This run uses the ASAP7 PDK with modified .lib files. The gates' delay, capacitance and power values were changed, so the results differ from those of the original ASAP7. The other PDK files (.lef, .gds, wire RC) are unchanged.

[config.mk]
export PLATFORM = asap7
export DESIGN_NAME = v8_pulse_gen
export DESIGN_NICKNAME = d
export VERILOG_FILES = /design/src/rtl/v8_param_pkg.sv /design/src/rtl/v8_period_timer.sv /design/src/rtl/v8_pulse_gen.sv
export SDC_FILE = /design/constraint.sdc
export NUM_CORES = 1
export LEC_CHECK = 0
export ABC_CLOCK_PERIOD_IN_PS = 350
export BC_NLDM_LIB_FILES = /design/modified/asap7sc7p5t_AO_RVT_FF_nldm_211120.lib /design/modified/asap7sc7p5t_INVBUF_RVT_FF_nldm_220122.lib /design/modified/asap7sc7p5t_OA_RVT_FF_nldm_211120.lib /design/modified/asap7sc7p5t_SIMPLE_RVT_FF_nldm_211120.lib /design/modified/asap7sc7p5t_SEQ_RVT_FF_nldm_220123.lib
export BUFFER_PORTS_ARGS = -buffer_cell BUFx2_ASAP7_75t_R
export CELL_PAD_IN_SITES_DETAIL_PLACEMENT = 2
export CELL_PAD_IN_SITES_GLOBAL_PLACEMENT = 2
export CORE_AREA = 2 2 14.9 18.3
export CORNER = BC
export CTS_CLUSTER_DIAMETER = 40
export CTS_CLUSTER_SIZE = 28
export DETAILED_ROUTE_END_ITERATION = 10
export DIE_AREA = 0 0 16.9 20.3
export GPL_TIMING_DRIVEN = 0
export PLACE_DENSITY_LB_ADDON = 0.1
export SYNTH_ARGS = -nofsm -noshare
export SYNTH_HDL_FRONTEND = slang
export SYNTH_SLANG_ARGS = --single-unit
[constraint.sdc]
# times in ps, capacitances in fF
create_clock -name clk -period 350 [get_ports clk]
set_input_delay 70 -clock clk [delete_from_list [all_inputs] [get_ports clk]]
set_output_delay 70 -clock clk [all_outputs]
set_load 1 [all_outputs]
[src/rtl/v8_param_pkg.sv]
// ---------------------------------------------------------------------------
// v8_param
//   Shared constants and types for the v8 shaping-filter chain.
//   Adds the synthetic pulse-generator settings, its FSM state type and
//   the saturating accumulator adder used by v8_pulse_gen.
// ---------------------------------------------------------------------------
package v8_param;

    // ADC sample width (signed samples on the filter input interface)
    localparam int SIZE_ADC_DATA   = 12;

    // Pulse generator defaults
    localparam int GEN_FRAC        = 8;   // accumulator fractional bits
    localparam int GEN_RISE_SHIFT  = 2;   // rise length = 2^GEN_RISE_SHIFT cycles
    localparam int GEN_DECAY_SHIFT = 4;   // tau ~ 2^GEN_DECAY_SHIFT samples
    localparam int GEN_PERIOD      = 64;  // auto-trigger interval in cycles

    typedef enum logic [1:0] {
        GEN_IDLE,
        GEN_RISE,
        GEN_DECAY
    } v8_gen_state_t;

    // Unsigned add that sticks at lim instead of wrapping. Operands are
    // carried at 64 bits so the carry out of the caller's width is visible.
    function automatic logic [63:0] gen_sat_add(
        input logic [63:0] a,
        input logic [63:0] b,
        input logic [63:0] lim
    );
        logic [64:0] sum;
        sum = {1'b0, a} + {1'b0, b};
        if (sum > {1'b0, lim}) begin
            return lim;
        end
        return sum[63:0];
    endfunction

endpackage

[src/rtl/v8_period_timer.sv]
// ---------------------------------------------------------------------------
// v8_period_timer
//   Free-running interval counter for the pulse generator's auto-trigger.
//   Counts while en is high, restarts after PERIOD-1, and is held at zero
//   while en is low.
//
//   clk    in  clock
//   reset  in  asynchronous, active-low reset
//   en     in  count enable (auto_en of the generator)
//   tick   out high while the count sits at PERIOD-1 and en is high
// ---------------------------------------------------------------------------
module v8_period_timer
    import v8_param::*;
#(
    parameter int PERIOD = GEN_PERIOD
) (
    input  logic clk,
    input  logic reset,
    input  logic en,
    output logic tick
);

    localparam int CW = (PERIOD > 1) ? $clog2(PERIOD) : 1;
    localparam logic [CW-1:0] LAST = CW'(PERIOD - 1);

    logic [CW-1:0] period_cnt;
    logic          at_last;

    assign at_last = (period_cnt == LAST);
    assign tick    = en & at_last;

    always_ff @(posedge clk or negedge reset) begin
        if (!reset) begin
            period_cnt <= '0;
        end else if (!en || at_last) begin
            period_cnt <= '0;
        end else begin
            period_cnt <= period_cnt + 1'b1;
        end
    end

endmodule

[src/rtl/v8_pulse_gen.sv]
// ---------------------------------------------------------------------------
// v8_pulse_gen
//   Synthetic ADC-sample source for the v8 shaping-filter input. Produces
//   detector-like pulses: a linear rise of 2^RISE_SHIFT cycles followed by a
//   first-order exponential decay, riding on a signed baseline. Triggers
//   arriving during the decay tail pile up on the remaining charge.
//
//   clk          in  clock
//   reset        in  asynchronous, active-low reset
//   trig         in  pulse request, sampled on rising clk
//   auto_en      in  enable periodic internal trigger
//   amp          in  unsigned amplitude, latched on an accepted trigger
//   baseline     in  signed offset added every cycle
//   adc_data     out signed generated sample (registered)
//   busy         out high while rising or decaying
//   pulse_start  out one-cycle strobe on an accepted trigger
//   trig_lost    out one-cycle strobe for a trigger that arrived mid-rise
// ---------------------------------------------------------------------------
module v8_pulse_gen #(
    parameter int SIZE_ADC_DATA = v8_param::SIZE_ADC_DATA,
    parameter int GEN_FRAC      = v8_param::GEN_FRAC,
    parameter int RISE_SHIFT    = v8_param::GEN_RISE_SHIFT,
    parameter int DECAY_SHIFT   = v8_param::GEN_DECAY_SHIFT,
    parameter int PERIOD        = v8_param::GEN_PERIOD
) (
    input  logic                     clk,
    input  logic                     reset,
    input  logic                     trig,
    input  logic                     auto_en,
    input  logic [SIZE_ADC_DATA-1:0] amp,
    input  logic [SIZE_ADC_DATA-1:0] baseline,
    output logic [SIZE_ADC_DATA-1:0] adc_data,
    output logic                     busy,
    output logic                     pulse_start,
    output logic                     trig_lost
);

    import v8_param::*;

    // Two extra integer bits give headroom for piled-up pulses
    localparam int ACC_W = SIZE_ADC_DATA + GEN_FRAC + 2;
    localparam int SUM_W = SIZE_ADC_DATA + GEN_FRAC + 3;
    localparam int RCW   = RISE_SHIFT + 1;

    localparam logic [ACC_W-1:0]        ACC_MAX   = '1;
    localparam logic [RCW-1:0]          RISE_LAST = RCW'((1 << RISE_SHIFT) - 1);
    localparam logic signed [SUM_W-1:0] OUT_MAX   = SUM_W'((1 << (SIZE_ADC_DATA - 1)) - 1);
    localparam logic signed [SUM_W-1:0] OUT_MIN   = SUM_W'(-(1 << (SIZE_ADC_DATA - 1)));

    v8_gen_state_t              state;
    logic [ACC_W-1:0]           acc;
    logic [RCW-1:0]             rise_cnt;
    logic [SIZE_ADC_DATA-1:0]   amp_lat;

    logic                       auto_tick;
    logic                       t_eff;
    logic [ACC_W-1:0]           rise_inc;
    logic [ACC_W-1:0]           acc_rise;
    logic [ACC_W-1:0]           acc_decay;
    logic                       acc_int_zero;
    logic signed [SUM_W-1:0]    sum;
    logic [SIZE_ADC_DATA-1:0]   adc_next;

    v8_period_timer #(
        .PERIOD (PERIOD)
    ) u_period_timer (
        .clk   (clk),
        .reset (reset),
        .en    (auto_en),
        .tick  (auto_tick)
    );

    assign t_eff = trig | auto_tick;

    // Each of the 2^RISE_SHIFT adds contributes amp / 2^RISE_SHIFT in
    // accumulator units, so the full rise lands exactly on amp << GEN_FRAC.
    always_comb begin
        rise_inc     = ACC_W'(amp_lat) << (GEN_FRAC - RISE_SHIFT);
        acc_rise     = ACC_W'(gen_sat_add(64'(acc), 64'(rise_inc), 64'(ACC_MAX)));
        acc_decay    = acc - (acc >> DECAY_SHIFT);
        acc_int_zero = ((acc >> GEN_FRAC) == '0);
    end

    // Output stage: integer part of acc on top of the sign-extended baseline,
    // clamped to the signed sample range.
    always_comb begin
        sum = SUM_W'($signed(baseline)) + $signed(SUM_W'(acc >> GEN_FRAC));
        if (sum > OUT_MAX) begin
            adc_next = OUT_MAX[SIZE_ADC_DATA-1:0];
        end else if (sum < OUT_MIN) begin
            adc_next = OUT_MIN[SIZE_ADC_DATA-1:0];
        end else begin
            adc_next = sum[SIZE_ADC_DATA-1:0];
        end
    end

    // busy is assigned in every branch from the state being entered, so it
    // rises on the same edge the FSM leaves IDLE.
    always_ff @(posedge clk or negedge reset) begin
        if (!reset) begin
            state       <= GEN_IDLE;
            acc         <= '0;
            rise_cnt    <= '0;
            amp_lat     <= '0;
            adc_data    <= '0;
            busy        <= 1'b0;
            pulse_start <= 1'b0;
            trig_lost   <= 1'b0;
        end else begin
            adc_data    <= adc_next;
            pulse_start <= 1'b0;
            trig_lost   <= 1'b0;

            case (state)
                GEN_IDLE: begin
                    if (t_eff) begin
                        amp_lat     <= amp;
                        rise_cnt    <= '0;
                        pulse_start <= 1'b1;
                        busy        <= 1'b1;
                        state       <= GEN_RISE;
                    end else begin
                        busy <= 1'b0;
                    end
                end

                GEN_RISE: begin
                    acc       <= acc_rise;
                    rise_cnt  <= rise_cnt + 1'b1;
                    trig_lost <= t_eff;
                    busy      <= 1'b1;
                    if (rise_cnt == RISE_LAST) begin
                        state <= GEN_DECAY;
                    end
                end

                GEN_DECAY: begin
                    // A pile-up trigger wins over the exit test so a pulse
                    // arriving on the last tail sample is never dropped; the
                    // new rise starts from the undecayed acc.
                    if (t_eff) begin
                        amp_lat     <= amp;
                        rise_cnt    <= '0;
                        pulse_start <= 1'b1;
                        busy        <= 1'b1;
                        state       <= GEN_RISE;
                    end else if (acc_int_zero) begin
                        acc   <= '0;
                        busy  <= 1'b0;
                        state <= GEN_IDLE;
                    end else begin
                        acc  <= acc_decay;
                        busy <= 1'b1;
                    end
                end

                default: begin
                    acc   <= '0;
                    busy  <= 1'b0;
                    state <= GEN_IDLE;
                end
            endcase
        end
    end

endmodule
[asap7_excerpts/config.mk]
# From asap7/config.mk (excerpt)
# A value set with ?= is a default, which the design's own settings replace.
export DONT_USE_CELLS          = *x1p*_ASAP7* *xp*_ASAP7*
export DONT_USE_CELLS          += SDF* ICG*
export IO_PLACER_H             ?= M4
export IO_PLACER_V             ?= M5
export MIN_ROUTING_LAYER       ?= M2
export MIN_CLK_ROUTING_LAYER   ?= M4
export MAX_ROUTING_LAYER       ?= M7
[asap7_excerpts/tech.lef]
# From asap7/lef/asap7_tech_1x_201209.lef (excerpt)
LAYER M1
  TYPE ROUTING ;
  DIRECTION VERTICAL ;
  PITCH 0.036 ;
  WIDTH 0.018 ;
END M1
LAYER M2
  TYPE ROUTING ;
  DIRECTION HORIZONTAL ;
  WIDTH 0.018 ;
  PITCH 0.045 0.036 ;
END M2
LAYER M3
  TYPE ROUTING ;
  DIRECTION VERTICAL ;
  PITCH 0.036 ;
  WIDTH 0.018 ;
END M3
LAYER M4
  TYPE ROUTING ;
  DIRECTION HORIZONTAL ;
  PITCH 0.048 ;
  WIDTH 0.024 ;
END M4
LAYER M5
  TYPE ROUTING ;
  DIRECTION VERTICAL ;
  PITCH 0.048 ;
  WIDTH 0.024 ;
END M5
LAYER M6
  TYPE ROUTING ;
  DIRECTION HORIZONTAL ;
  PITCH 0.064 ;
  WIDTH 0.032 ;
END M6
LAYER M7
  TYPE ROUTING ;
  DIRECTION VERTICAL ;
  PITCH 0.064 ;
  WIDTH 0.032 ;
  TYPE ROUTING ;
  DIRECTION VERTICAL ;
END M7
# From asap7/lef/asap7sc7p5t_28_R_1x_220121a.lef (excerpt)
SITE asap7sc7p5t
  CLASS CORE ;
  SIZE 0.054 BY 0.270 ;
END asap7sc7p5t
[asap7_excerpts/setRC.tcl]
# From asap7/setRC.tcl (excerpt)
# kohm/um and fF/um, for estimates until the routed wires are extracted.
set_layer_rc -layer M2 -resistance 4.62311E-02 -capacitance 1.84542E-01
set_layer_rc -layer M3 -resistance 3.63251E-02 -capacitance 1.53955E-01
set_layer_rc -layer M4 -resistance 2.03083E-02 -capacitance 1.89434E-01
set_layer_rc -layer M5 -resistance 1.93005E-02 -capacitance 1.71593E-01
set_layer_rc -layer M6 -resistance 1.18619E-02 -capacitance 1.76146E-01
set_layer_rc -layer M7 -resistance 1.25311E-02 -capacitance 1.47030E-01
set_wire_rc -signal -resistance 3.23151E-02 -capacitance 1.73323E-01
set_wire_rc -clock -resistance 5.13971E-02 -capacitance 1.44549E-01
[asap7_excerpts/modified/cells.lib]
/* modified .lib (not the original values) */
/* Excerpt of the modified library that the flow read. Cells: for some kinds of gate, the type with
   the most total area after synthesis. Some cells of the worst setup path after layout are
   included. Some of that path's arcs have their delay table, with only the index points near the
   path's slews and loads. Where several tables fit an arc's edges, the slowest sets its delay;
   tables that set no delay on this path are left out. Further tables are examples, with their first
   few index points only. All files have the units and conditions of the first. Everything else is
   left out. */
/* /design/modified/asap7sc7p5t_AO_RVT_FF_nldm_211120.lib (modified) */
library (asap7sc7p5t_AO_RVT_FF_nldm_211120) {
  delay_model : table_lookup;
  capacitive_load_unit (1,ff);
  leakage_power_unit : "1pW";
  time_unit : "1ps";
  voltage_unit : "1V";
  nom_voltage : 0.77;
  lu_table_template (delay_template_7x7_x1) {
    variable_1 : input_net_transition;
    variable_2 : total_output_net_capacitance;
  }
  power_lut_template (power_template_7x7_x1) {
    variable_1 : input_transition_time;
    variable_2 : total_output_net_capacitance;
  }
  cell (AO21x1_ASAP7_75t_R) {
    area : 0.08748;
    leakage_power () {
      value : 123.843;
    }
    pin (Y) {
      direction : output;
      function : "(A1 * A2) + (B)";
      max_capacitance : 46.08;
      timing () {
        related_pin : "A1";
        timing_sense : positive_unate;
        timing_type : combinational;
        cell_rise (delay_template_7x7_x1) {
          index_1 ("5, 10");
          index_2 ("0.72, 1.44, 2.88");
          values ( \
            "13.413, 15.8874, 20.3195", \
            "14.3681, 16.8465, 21.2727" \
          );
        }
      }
      internal_power () {
        related_pin : "B";
        when : "(!A1 * !A2)";
        rise_power (power_template_7x7_x1) {
          index_1 ("5, 10");
          index_2 ("0.72, 1.44");
          values ( \
            "0.0859485, 0.0899919", \
            "0.0818216, 0.0851488" \
          );
        }
      }
    }
    pin (A1) {
      direction : input;
      capacitance : 0.427806;
      rise_capacitance : 0.427806;
      fall_capacitance : 0.422002;
    }
    pin (A2) {
      direction : input;
      capacitance : 0.437579;
      rise_capacitance : 0.437579;
      fall_capacitance : 0.437461;
    }
    pin (B) {
      direction : input;
      capacitance : 0.437779;
      rise_capacitance : 0.432504;
      fall_capacitance : 0.437779;
    }
  }
}
/* /design/modified/asap7sc7p5t_INVBUF_RVT_FF_nldm_220122.lib (modified) */
library (asap7sc7p5t_INVBUF_RVT_FF_nldm_211120) {
  lu_table_template (delay_template_7x7_x1) {
    variable_1 : input_net_transition;
    variable_2 : total_output_net_capacitance;
  }
  cell (BUFx2_ASAP7_75t_R) {
    area : 0.0729;
    leakage_power () {
      value : 102.635;
    }
    pin (Y) {
      direction : output;
      function : "A";
      max_capacitance : 92.16;
    }
    pin (A) {
      direction : input;
      capacitance : 0.478945;
      rise_capacitance : 0.478945;
      fall_capacitance : 0.478666;
    }
  }
  cell (BUFx3_ASAP7_75t_R) {
    area : 0.08748;
    pin (Y) {
      direction : output;
      function : "A";
      max_capacitance : 92.16;
      timing () {
        related_pin : "A";
        timing_sense : positive_unate;
        timing_type : combinational;
        cell_fall (delay_template_7x7_x1) {
          index_1 ("5, 10, 20");
          index_2 ("2.88, 5.76, 11.52");
          values ( \
            "10.0636, 12.0465, 15.5489", \
            "11.2426, 13.2206, 16.7243", \
            "13.4913, 15.4731, 18.9861" \
          );
        }
      }
    }
    pin (A) {
      direction : input;
      capacitance : 0.575616;
      rise_capacitance : 0.575494;
      fall_capacitance : 0.575616;
    }
  }
  cell (INVx1_ASAP7_75t_R) {
    area : 0.04374;
    leakage_power () {
      value : 54.7952;
    }
    pin (Y) {
      direction : output;
      function : "!A";
      max_capacitance : 46.08;
      timing () {
        related_pin : "A";
        timing_sense : negative_unate;
        timing_type : combinational;
        cell_rise (delay_template_7x7_x1) {
          index_1 ("5, 10, 20");
          index_2 ("1.44, 2.88, 5.76");
          values ( \
            "7.1766, 11.048, 18.6838", \
            "8.86013, 12.7141, 20.3897", \
            "11.6701, 16.235, 23.9147" \
          );
        }
      }
    }
    pin (A) {
      direction : input;
      capacitance : 0.622182;
      rise_capacitance : 0.622147;
      fall_capacitance : 0.622182;
    }
  }
}
/* /design/modified/asap7sc7p5t_OA_RVT_FF_nldm_211120.lib (modified) */
library (asap7sc7p5t_OA_RVT_FF_nldm_211120) {
  lu_table_template (delay_template_7x7_x1) {
    variable_1 : input_net_transition;
    variable_2 : total_output_net_capacitance;
  }
  cell (OA21x2_ASAP7_75t_R) {
    area : 0.10206;
    leakage_power () {
      value : 174.038;
    }
    pin (Y) {
      direction : output;
      function : "(A1 * B) + (A2 * B)";
      max_capacitance : 92.16;
      timing () {
        related_pin : "A2";
        timing_sense : positive_unate;
        timing_type : combinational;
        cell_fall (delay_template_7x7_x1) {
          index_1 ("5, 10, 20, 40");
          index_2 ("1.44, 2.88, 5.76");
          values ( \
            "15.2017, 17.4382, 21.1495", \
            "16.4591, 18.6497, 22.3576", \
            "19.159, 21.3602, 25.0597", \
            "23.3805, 25.6734, 29.4624" \
          );
        }
      }
    }
    pin (A1) {
      direction : input;
      capacitance : 0.494686;
      rise_capacitance : 0.488096;
      fall_capacitance : 0.494686;
    }
    pin (A2) {
      direction : input;
      capacitance : 0.518792;
      rise_capacitance : 0.518792;
      fall_capacitance : 0.518737;
    }
    pin (B) {
      direction : input;
      capacitance : 0.509057;
      rise_capacitance : 0.509057;
      fall_capacitance : 0.503402;
    }
  }
}
/* /design/modified/asap7sc7p5t_SIMPLE_RVT_FF_nldm_211120.lib (modified) */
library (asap7sc7p5t_SIMPLE_RVT_FF_nldm_250407) {
  lu_table_template (delay_template_7x7) {
    variable_1 : input_net_transition;
    variable_2 : total_output_net_capacitance;
  }
  power_lut_template (power_template_7x7) {
    variable_1 : input_transition_time;
    variable_2 : total_output_net_capacitance;
  }
  cell (AND2x2_ASAP7_75t_R) {
    area : 0.08748;
    cell_leakage_power : 125.204;
    leakage_power () {
      value : 125.204;
    }
    pin (Y) {
      direction : output;
      function : "(A * B)";
      max_capacitance : 92.16;
      timing () {
        related_pin : "A";
        timing_sense : positive_unate;
        timing_type : combinational;
        cell_rise (delay_template_7x7) {
          index_1 ("5, 10, 20");
          index_2 ("1.44, 2.88, 5.76");
          values ( \
            "13.7802, 16.1398, 20.2101", \
            "14.7, 17.0573, 21.1223", \
            "16.3415, 18.7114, 22.7883" \
          );
        }
      }
    }
    pin (A) {
      direction : input;
      capacitance : 0.576838;
      rise_capacitance : 0.576838;
      fall_capacitance : 0.565321;
    }
    pin (B) {
      direction : input;
      capacitance : 0.588551;
      rise_capacitance : 0.587662;
      fall_capacitance : 0.588551;
    }
  }
  cell (FAx1_ASAP7_75t_R) {
    area : 0.20412;
    pin (CON) {
      direction : output;
      function : "(!A * !B) + (!A * !CI) + (!B * !CI)";
      max_capacitance : 46.08;
      timing () {
        related_pin : "A";
        timing_sense : negative_unate;
        timing_type : combinational;
        when : "(!B * CI)";
        cell_fall (delay_template_7x7) {
          index_1 ("20, 40");
          index_2 ("0.72, 1.44, 2.88, 5.76");
          values ( \
            "17.8289, 21.7554, 29.1471, 43.8386", \
            "21.2191, 25.6789, 33.8042, 48.8094" \
          );
        }
      }
    }
    pin (SN) {
      direction : output;
      function : "(A * B * !CI) + (A * !B * CI) + (!A * B * CI) + (!A * !B * !CI)";
      max_capacitance : 46.08;
    }
    pin (A) {
      direction : input;
      capacitance : 1.87982;
      rise_capacitance : 1.87982;
      fall_capacitance : 1.87809;
    }
    pin (B) {
      direction : input;
      capacitance : 2.06262;
      rise_capacitance : 2.05961;
      fall_capacitance : 2.06262;
    }
    pin (CI) {
      direction : input;
      capacitance : 1.51919;
      rise_capacitance : 1.51712;
      fall_capacitance : 1.51919;
    }
  }
  cell (MAJx2_ASAP7_75t_R) {
    area : 0.13122;
    cell_leakage_power : 112.526;
    leakage_power () {
      value : 112.526;
    }
    pin (Y) {
      direction : output;
      function : "(A * B) + (A * C) + (B * C)";
      max_capacitance : 92.16;
    }
    pin (A) {
      direction : input;
      capacitance : 0.607282;
      rise_capacitance : 0.607282;
      fall_capacitance : 0.607;
    }
    pin (B) {
      direction : input;
      capacitance : 1.15064;
      rise_capacitance : 1.14048;
      fall_capacitance : 1.15064;
    }
    pin (C) {
      direction : input;
      capacitance : 0.990895;
      rise_capacitance : 0.988549;
      fall_capacitance : 0.990895;
    }
  }
  cell (NAND2x1_ASAP7_75t_R) {
    area : 0.08748;
    cell_leakage_power : 89.0878;
    leakage_power () {
      value : 89.0878;
    }
    pin (Y) {
      direction : output;
      function : "(!A) + (!B)";
      max_capacitance : 46.08;
      timing () {
        related_pin : "A";
        timing_sense : negative_unate;
        timing_type : combinational;
        cell_rise (delay_template_7x7) {
          index_1 ("5, 10, 20");
          index_2 ("0.72, 1.44");
          values ( \
            "5.81621, 7.3179", \
            "7.04549, 8.55615", \
            "9.22072, 11.0182" \
          );
        }
      }
    }
    pin (A) {
      direction : input;
      capacitance : 0.927923;
      rise_capacitance : 0.927923;
      fall_capacitance : 0.898967;
    }
    pin (B) {
      direction : input;
      capacitance : 0.929273;
      rise_capacitance : 0.927888;
      fall_capacitance : 0.929273;
    }
  }
  cell (NOR2x1_ASAP7_75t_R) {
    area : 0.08748;
    cell_leakage_power : 44.9554;
    leakage_power () {
      value : 44.9554;
    }
    pin (Y) {
      direction : output;
      function : "(!A * !B)";
      max_capacitance : 46.08;
      timing () {
        related_pin : "A";
        timing_sense : negative_unate;
        timing_type : combinational;
        cell_rise (delay_template_7x7) {
          index_1 ("5, 10, 20");
          index_2 ("0.72, 1.44, 2.88");
          values ( \
            "7.2763, 9.30214, 13.2644", \
            "8.58328, 10.6738, 14.6559", \
            "10.2671, 12.7595, 17.1843" \
          );
        }
      }
    }
    pin (A) {
      direction : input;
      capacitance : 1.12212;
      rise_capacitance : 1.08433;
      fall_capacitance : 1.12212;
    }
    pin (B) {
      direction : input;
      capacitance : 1.13732;
      rise_capacitance : 1.13732;
      fall_capacitance : 1.1353;
    }
  }
  cell (OR2x2_ASAP7_75t_R) {
    area : 0.08748;
    cell_leakage_power : 165.538;
    leakage_power () {
      value : 165.538;
    }
    pin (Y) {
      direction : output;
      function : "(A) + (B)";
      max_capacitance : 92.16;
      timing () {
        related_pin : "A";
        timing_sense : positive_unate;
        timing_type : combinational;
        cell_fall (delay_template_7x7) {
          index_1 ("5, 10");
          index_2 ("1.44, 2.88");
          values ( \
            "22.1049, 25.3728", \
            "23.6821, 26.9474" \
          );
        }
      }
    }
    pin (A) {
      direction : input;
      capacitance : 0.533931;
      rise_capacitance : 0.522205;
      fall_capacitance : 0.533931;
    }
    pin (B) {
      direction : input;
      capacitance : 0.531999;
      rise_capacitance : 0.531999;
      fall_capacitance : 0.531468;
    }
  }
  cell (TIEHIx1_ASAP7_75t_R) {
    area : 0.04374;
    cell_leakage_power : 0.709174;
    leakage_power () {
      value : 0.709174;
    }
    pin (H) {
      direction : output;
      function : "1";
    }
  }
  cell (XNOR2x2_ASAP7_75t_R) {
    area : 0.16038;
    cell_leakage_power : 152.821;
    leakage_power () {
      value : 152.821;
    }
    pin (Y) {
      direction : output;
      function : "(A * B) + (!A * !B)";
      max_capacitance : 92.16;
      timing () {
        related_pin : "A";
        timing_sense : non_unate;
        timing_type : combinational;
        cell_rise (delay_template_7x7) {
          index_1 ("5, 10, 20");
          index_2 ("1.44, 2.88");
          values ( \
            "26.5412, 29.4435", \
            "28.0201, 30.9293", \
            "30.6085, 33.514" \
          );
        }
      }
      internal_power () {
        related_pin : "B";
        rise_power (power_template_7x7) {
          index_1 ("5, 10");
          index_2 ("1.44, 2.88");
          values ( \
            "1.05063, 1.06721", \
            "1.0406, 1.05618" \
          );
        }
      }
    }
    pin (A) {
      direction : input;
      capacitance : 0.800858;
      rise_capacitance : 0.796114;
      fall_capacitance : 0.800858;
    }
    pin (B) {
      direction : input;
      capacitance : 0.750612;
      rise_capacitance : 0.750612;
      fall_capacitance : 0.679481;
    }
  }
}
/* /design/modified/asap7sc7p5t_SEQ_RVT_FF_nldm_220123.lib (modified) */
library (asap7sc7p5t_SEQ_RVT_FF_nldm_220123) {
  lu_table_template (delay_template_7x7) {
    variable_1 : input_net_transition;
    variable_2 : total_output_net_capacitance;
  }
  power_lut_template (passive_power_template_7x1) {
    variable_1 : input_transition_time;
  }
  cell (DFFASRHQNx1_ASAP7_75t_R) {
    area : 0.37908;
    leakage_power () {
      value : 196.391;
    }
    pin (QN) {
      direction : output;
      function : "IQN";
      max_capacitance : 46.08;
      timing () {
        related_pin : "CLK";
        timing_sense : non_unate;
        timing_type : rising_edge;
        cell_fall (delay_template_7x7) {
          index_1 ("10, 20, 40");
          index_2 ("0.72, 1.44");
          values ( \
            "38.4351, 42.3977", \
            "41.2654, 45.2216", \
            "45.457, 49.4099" \
          );
        }
      }
    }
    pin (CLK) {
      direction : input;
      capacitance : 0.427679;
      rise_capacitance : 0.427679;
      fall_capacitance : 0.427514;
      internal_power () {
        when : "(!D * !RESETN * !SETN * !QN)";
        rise_power (passive_power_template_7x1) {
          index_1 ("5, 10");
          values ( \
            "0.22746, 0.224169" \
          );
        }
      }
    }
    pin (D) {
      direction : input;
      capacitance : 0.529915;
      rise_capacitance : 0.529915;
      fall_capacitance : 0.527434;
    }
    pin (RESETN) {
      direction : input;
      capacitance : 0.682473;
      rise_capacitance : 0.682473;
      fall_capacitance : 0.680258;
    }
    pin (SETN) {
      direction : input;
      capacitance : 0.989791;
      rise_capacitance : 0.987793;
      fall_capacitance : 0.989791;
    }
    ff (IQN,IQNN) {
      clear : "!SETN";
      clocked_on : "CLK";
      next_state : "!D";
      preset : "!RESETN";
    }
  }
}
# results with the modified .lib
* Word level (Yosys, flattened, before mapping)
Cells that the tools add are included.
Word-level totals: register bits 60, bits of input ports 28, output and inout port bits 15, word-level logic and storage cells 61
Operators by class: $add $sub $neg 5, $lt $le $gt $ge 3, equality and inequality tests 9, multiplexer cells 22, bitwise logic cells 3, reduce and logical (&&, ||, !) cells 10
Operator list (number):
- 22-bit two-way mux | 4
- 22-bit one-hot mux with 3 select lines | 1
- 12-bit two-way mux | 2
- 22-bit by 18-bit adder with 23-bit output | 1
- 23-bit by 22-bit greater-than comparator with 1-bit output (second input constant) | 1
- 22-bit zero test | 1
- 22-bit by 18-bit subtractor with 22-bit output | 1
- 12-bit by 15-bit adder with 16-bit output | 1
- 16-bit by 12-bit greater-than comparator with 1-bit output (second input constant) | 1
- 16-bit by 12-bit < comparator with 1-bit output (second input constant) | 1
- 2-bit two-way mux | 4
- 6-bit by 1-bit adder with 6-bit output (second input constant) | 1
- 6-bit equality test (second input constant) | 1
- 1-bit two-way mux | 6
- 6-bit two-way mux | 1
- 2-bit inequality test (second input constant) | 3
- 2-bit one-hot mux with 3 select lines | 1
- 3-bit one-hot mux with 2 select lines | 1
- 2-bit AND reduction | 3
- 3-bit by 1-bit adder with 3-bit output (second input constant) | 1
- 3-bit by 2-bit equality test with 1-bit output (second input constant) | 1
- 3-bit two-way mux | 1
- 3-bit inequality test (second input constant) | 1
- 1-bit one-hot mux with 3 select lines | 1
- other kinds (12) | 12

* Depth between registers and ports, before layout
depth in word-level cells 5, mapped depth 13

* By module
A second synthesis with hierarchy kept.
Unflattened totals: cells, all modules 586, area, all modules 77.843 µm²
By module, submodules not included:
- v8_pulse_gen | instances 1, cells an instance 562, area each 73.877 µm², sequential area each 20.470 µm²
- v8_period_timer | instances 1, cells an instance 24, area each 3.966 µm², sequential area each 2.274 µm²

* Least setup slack after synthesis
OpenSTA, ideal clock, no wires.
kind register -> register, start point register amp_lat[0], end point register acc[18], library setup time 4.4 ps, arrival 311.9 ps, required time 345.6 ps, path slack 33.7 ps, stages on the path, launching flop included 13, path through DFFASRHQNx1 -> NOR2x1 -> FAx1 -> MAJx2 -> OA221x2 -> OR2x2 -> MAJx2 -> MAJx2 -> OA21x2 -> OA21x2 -> OR4x1 -> OA211x2 -> BUFx6f
Between the ends: cells in the longest elaborated chain, start to end 5
RTL lines:
- from (decl) | line v8_pulse_gen.sv:53 | logic [SIZE_ADC_DATA-1:0] amp_lat;
- from (signal assigned) | line v8_pulse_gen.sv:117 | amp_lat <= amp;
- from (signal assigned) | line v8_pulse_gen.sv:142 | amp_lat <= amp;
- 22-bit by 18-bit adder with 23-bit output * | line v8_param_pkg.sv:32 | sum = {1'b0, a} + {1'b0, b};
- 23-bit by 22-bit greater-than comparator with 1-bit output | line v8_param_pkg.sv:33 | if (sum > {1'b0, lim}) begin
- 1-bit two-way mux | line v8_param_pkg.sv:33
- 22-bit two-way mux * | line v8_param_pkg.sv:36 | return sum[63:0];
- 22-bit one-hot mux with 3 select lines * | line v8_pulse_gen.sv:114 | case (state)
- to (signal assigned) | line v8_pulse_gen.sv:128 | acc <= acc_rise;
- to (signal assigned) | line v8_pulse_gen.sv:152 | acc <= acc_decay;
- to (decl) | line v8_pulse_gen.sv:51 | logic [ACC_W-1:0] acc;
Every way passes the cells marked *; elsewhere a longest branch is shown, timed or not. A chain may end at the register's enable or synchronous reset.

* Worst setup path in the final report
start point register acc[7], end point register acc[18]
Between the ends: cells in the longest elaborated chain, start to end 5
RTL lines (line):
- 22-bit by 18-bit adder with 23-bit output | v8_param_pkg.sv:32
- 23-bit by 22-bit greater-than comparator with 1-bit output | v8_param_pkg.sv:33
- 1-bit two-way mux | v8_param_pkg.sv:33
- 22-bit two-way mux | v8_param_pkg.sv:36
- 22-bit one-hot mux with 3 select lines * | v8_pulse_gen.sv:114
Every way passes the cells marked *; elsewhere a longest branch is shown, timed or not. The select of a mux whose other input is x is not followed.

* Cells and area after synthesis, for the excerpt's cell types
Cells by type:
- DFFASRHQNx1 | number 60, area of all instances 22.745 µm²
- XNOR2x2 | number 51, area of all instances 8.179 µm²
- AO21x1 | number 45, area of all instances 3.937 µm²
- NAND2x1 | number 41, area of all instances 3.587 µm²
- AND2x2 | number 40, area of all instances 3.499 µm²
- MAJx2 | number 25, area of all instances 3.280 µm²
- OA21x2 | number 28, area of all instances 2.858 µm²
- BUFx2 | number 35, area of all instances 2.552 µm²
- INVx1 | number 55, area of all instances 2.406 µm²
- NOR2x1 | number 20, area of all instances 1.750 µm²
- OR2x2 | number 15, area of all instances 1.312 µm²
- FAx1 | number 3, area of all instances 0.612 µm²
- BUFx3 | number 4, area of all instances 0.350 µm²
- TIEHIx1 | number 1, area of all instances 0.044 µm²
- types not in the excerpt (27) | number 186, area of all instances 24.159 µm²
- total | number 609, area of all instances 81.269 µm²

* Slew, load and delay along the final worst setup path
Extracted parasitics: loads include the wires, and delays are computed at the effective capacitance, not at the whole load.
Start of the path: kind register -> register, clock arrival at the launching flip-flop 32.4 ps
Arcs:
- DFFASRHQNx1 | timing arc CLK -> QN, edge in and out rise -> fall, input wire delay 0.0 ps, input slew 11.5 ps, output load 0.78 fF, cell delay 39.1 ps, output arrival 71.6 ps
- BUFx3 | timing arc A -> Y, edge in and out fall -> fall, input wire delay 0.1 ps, input slew 14.6 ps, output load 6.89 fF, cell delay 14.5 ps, output arrival 86.1 ps
- INVx1 | timing arc A -> Y, edge in and out fall -> rise, input wire delay 0.8 ps, input slew 11.9 ps, output load 3.57 fF, cell delay 15.1 ps, output arrival 102.0 ps
- FAx1 | timing arc A -> CON, edge in and out rise -> fall, input wire delay 0.4 ps, input slew 24.6 ps, output load 2.17 fF, cell delay 26.4 ps, output arrival 128.8 ps
- MAJx2 | timing arc C -> Y, edge in and out fall -> fall, input wire delay 0.3 ps, input slew 38.9 ps, output load 2.31 fF, cell delay 35.6 ps, output arrival 164.7 ps
- OA221x2 | timing arc B2 -> Y, edge in and out fall -> fall, input wire delay 0.4 ps, input slew 14.9 ps, output load 0.67 fF, cell delay 21.7 ps, output arrival 186.7 ps
- OR2x2 | timing arc A -> Y, edge in and out fall -> fall, input wire delay 0.1 ps, input slew 7.2 ps, output load 2.08 fF, cell delay 24.2 ps, output arrival 210.9 ps
- MAJx2 | timing arc C -> Y, edge in and out fall -> fall, input wire delay 0.2 ps, input slew 12.9 ps, output load 1.05 fF, cell delay 26.0 ps, output arrival 237.2 ps
- MAJx2 | timing arc C -> Y, edge in and out fall -> fall, input wire delay 0.1 ps, input slew 9.7 ps, output load 2.45 fF, cell delay 28.1 ps, output arrival 265.3 ps
- OA21x2 | timing arc A2 -> Y, edge in and out fall -> fall, input wire delay 0.2 ps, input slew 15.2 ps, output load 2.18 fF, cell delay 18.9 ps, output arrival 284.4 ps
- OA21x2 | timing arc A2 -> Y, edge in and out fall -> fall, input wire delay 0.3 ps, input slew 9.2 ps, output load 0.64 fF, cell delay 15.0 ps, output arrival 299.7 ps
- OR4x1 | timing arc D -> Y, edge in and out fall -> fall, input wire delay 0.0 ps, input slew 5.6 ps, output load 0.56 fF, cell delay 33.2 ps, output arrival 332.9 ps
- OA211x2 | timing arc B -> Y, edge in and out fall -> fall, input wire delay 0.0 ps, input slew 12.3 ps, output load 1.21 fF, cell delay 24.6 ps, output arrival 357.6 ps
- BUFx6f | timing arc A -> Y, edge in and out fall -> fall, input wire delay 0.1 ps, input slew 9.4 ps, output load 0.63 fF, cell delay 8.7 ps, output arrival 366.4 ps
At the end point: arrival 366.5 ps, required time 380.4 ps, path slack 13.9 ps

# results with the modified .lib
==> flow_metrics.tcl <==
set metrics [dict create \
    crit_type "flip-flop to flip-flop" \
    rows 59 \
    num_antenna_cells 0 \
    drc 0 \
    start_util_pct 39.86 \
    final_area_um2 91.71 \
    layout_commonest_cell "BUFx2" \
    synth_cell_types 41 \
    gp_congestion 0.5691 \
    ys_top_cells_by_area "DFFASRHQNx1, XNOR2x2, AO21x1, NAND2x1, AND2x2" \
    critical_path_buf_inv_count 3 \
    cap_viol_max_count 0 \
    worst_path_most_repeated_cell "MAJx2" \
    fin_crit_ps 336.1 \
    ctsResizeCount 0 \
    dieArea_um2 343.1 \
    yosysSeqAreaShare_pct 27.99 \
    synth_seq_cells 60 \
    wl_per_cell_um 2.396 \
    hold_buffers 0 \
    setup_viol 0 \
    htreeDepth 3 \
    dp_cells 827 \
    rsz0062_at_grt "false" \
    grt.total_usage_pct 7.218 \
    p_leak_nw 63.59 \
    cts_setup_buffers 0 \
    dr_total_vias 5981 \
    synth_area_leader_cell "DFFASRHQNx1" \
    synth_compound_area_share_pct 26.03 \
    worst_slew_pin_slew_ps 184.5 \
    synth.avg_cell_area_um2 0.1334 \
    cts_buffer_depth 2 \
    grt_pass1_wl_mm 3.170 \
    netlist_instances 609 \
    crit_start "acc[7]" \
    hold_viol_final 0 \
    final_cells 843 \
    clock_latency_ps 33 \
    vias_per_cell 7.095 \
    overflow 0 \
    portBuffers 41 \
    cp-end-kind "flip-flop" \
    hp-class "primary input to asynchronous set/reset pin" \
    synth_top_cell_area_share_pct 27.99 \
    wl_m3_mm 1.108 \
    postPlaceCellArea_um2 90.28 \
    synth_xor_area_share_pct 15.29 \
    setup_tns_ps 0 \
    slew_viol_final 0 \
    syn_to_final_growth_pct 12.85 \
    fin_hold_ws_ps 43.86 \
    yosys.area_share.simple_pct 18.93 \
    grt_pass1_vias 6015 \
    cts_sinks 60 \
    dp_hpwl_mm 1.588 \
    final_cell_mix "BUFx2, DFFASRHQNx1, TIEHIx1" \
    cts_made_buffers 9 \
    synthArstFlopShare_pct 100.0 \
    critical_path_required_ps 380 \
    cpLargestDelayFamily "adder cells" \
    critical_path_depth 13 \
    m2_length_um 774 \
    die_y_um 20.30 \
    core_region_area_um2 203.9 \
    slowest_delay_ps 39 \
    antenna_left 0 \
    grt_max_degree 61 \
    synth_ff_type "DFFASRHQNx1" \
    r2r_cells 13 \
    root_buffer "BUFx4" \
    finalCritPeriodShare_pct 96.01 \
    r2r-start "acc[7]" \
    synthAdderAreaFrac_pct 4.790 \
    clock.fmax_mhz 2976 \
    relSlewSlack_pct 42.35 \
    cp_max_fo 8 \
    peakVddDrop_uv 4291 \
    crit_chain "BUFx3, INVx1, FAx1, MAJx2, OA221x2, OR2x2, MAJx2, MAJx2, OA21x2, OA21x2, OR4x1, OA211x2, BUFx6f" \
    clkTransAtPathRegs_ps 12 \
    firstDrtPassIters 4 \
    drt_iter0_drc 146 \
    dr_wl_m4_um 101 \
    num_io_pins 43 \
    wl_mm 2.020 \
    slowest_stage "DFFASRHQNx1" \
    finish.net_count 751 \
    status "finished clean" \
    cp.arrival_ps 366 \
    yosysWarnings 1 \
    skew_ps 2.412 \
    die_x_um 16.90 \
    setup.worst_path.start_class "flip-flop" \
    power.density_nw_per_um2 28300 \
    final_layout_size_suffix_gt1_share_pct 42.90 \
    synth_comb_area_leader "compound AO/OA/AOI/OAI gates" \
    syn_area_um2 81.27 \
    cts_tree "built" \
]
==> per-stage QoR <==
stage	utilization [%]	setup slack, ps	power, mW
floorplan	-	33.71	2.184
global placement	44.28	12.00	2.427
detailed placement	44.28	6.895	2.458
CTS	44.98	11.98	2.605
global route	44.98	2.863	2.711
finish	44.98	13.95	2.595
==> per-layer routing <==
layer	track usage, %	up-vias	part of all wire [%]
M1	-	2268	-
M2	14.88	3506	38
M3	16.50	178	55
M4	1.835	29	5.0
M5	1.417	0	1.7
M6	0	0	0
M7	0	-	0
==> flip-flops by register name, indices dropped and copies added, names as in the netlist <==
register / count
busy: 1
rise_cnt: 3
adc_data: 12
state: 2
acc: 22
u_period_timer.period_cnt: 6
pulse_start: 1
trig_lost: 1
amp_lat: 12
==> worst paths after layout <==
kind / to / slack (ps)
setup / recovery: acc[18] / 14
hold / removal: adc_data[0] / 44
setup reg to reg: acc[18] / 14
hold reg to reg: u_period_timer.period_cnt[3] / 46
max in group asynchronous: acc[3] / 249
min in group clk: u_period_timer.period_cnt[3] / 46
==> power by group <==
| part | switching, mW | internal, mW | total, mW | leakage [nW] |
|---|---|---|---|---|
| combinational | 0.968 | 1.12 | 2.09 | 55.0 |
| clock | 0.0933 | 0.0475 | 0.141 | 1.29 |
| sequential | 0.0866 | 0.279 | 0.366 | 7.25 |
==> synth_stat cells (6+ instances only) <==
library cell / n
DFFASRHQNx1: 60
INVx1: 55
XNOR2x2: 51
AO21x1: 45
NAND2x1: 41
AND2x2: 40
BUFx2: 35
OA21x2: 28
MAJx2: 25
AND3x1: 23
XOR2x2: 21
NOR2x1: 20
OA211x2: 18
OAI21x1: 16
AO221x1: 15
OR2x2: 15
OR3x1: 14
AO22x1: 9
AO32x1: 9
AOI21x1: 9
AND5x1: 6
AOI221x1: 6
==> final cells by class <==
| cell class | count | area (um^2) |
|---|---|---|
| buffer | 41 | 3.164 |
| tap | 118 | 3.441 |
| sequential | 60 | 22.74 |
| inverter | 56 | 2.464 |
| clock buffer | 11 | 1.108 |
| tie | 60 | 2.624 |
| multi-input combinational | 451 | 52.85 |
| fill | 1358 | 112.2 |
| clock inverter | 5 | 0.3208 |
| timing repair buffer | 41 | 2.989 |
==> cell families after synthesis <==
family | after synthesis
compound gates | 176
simple gates | 170
buf+inv | 97
xor+xnor | 77
flops | 60
fa+ha+maj | 28
other cells | 1
No activity file was read; power rests on OpenSTA's default activity.
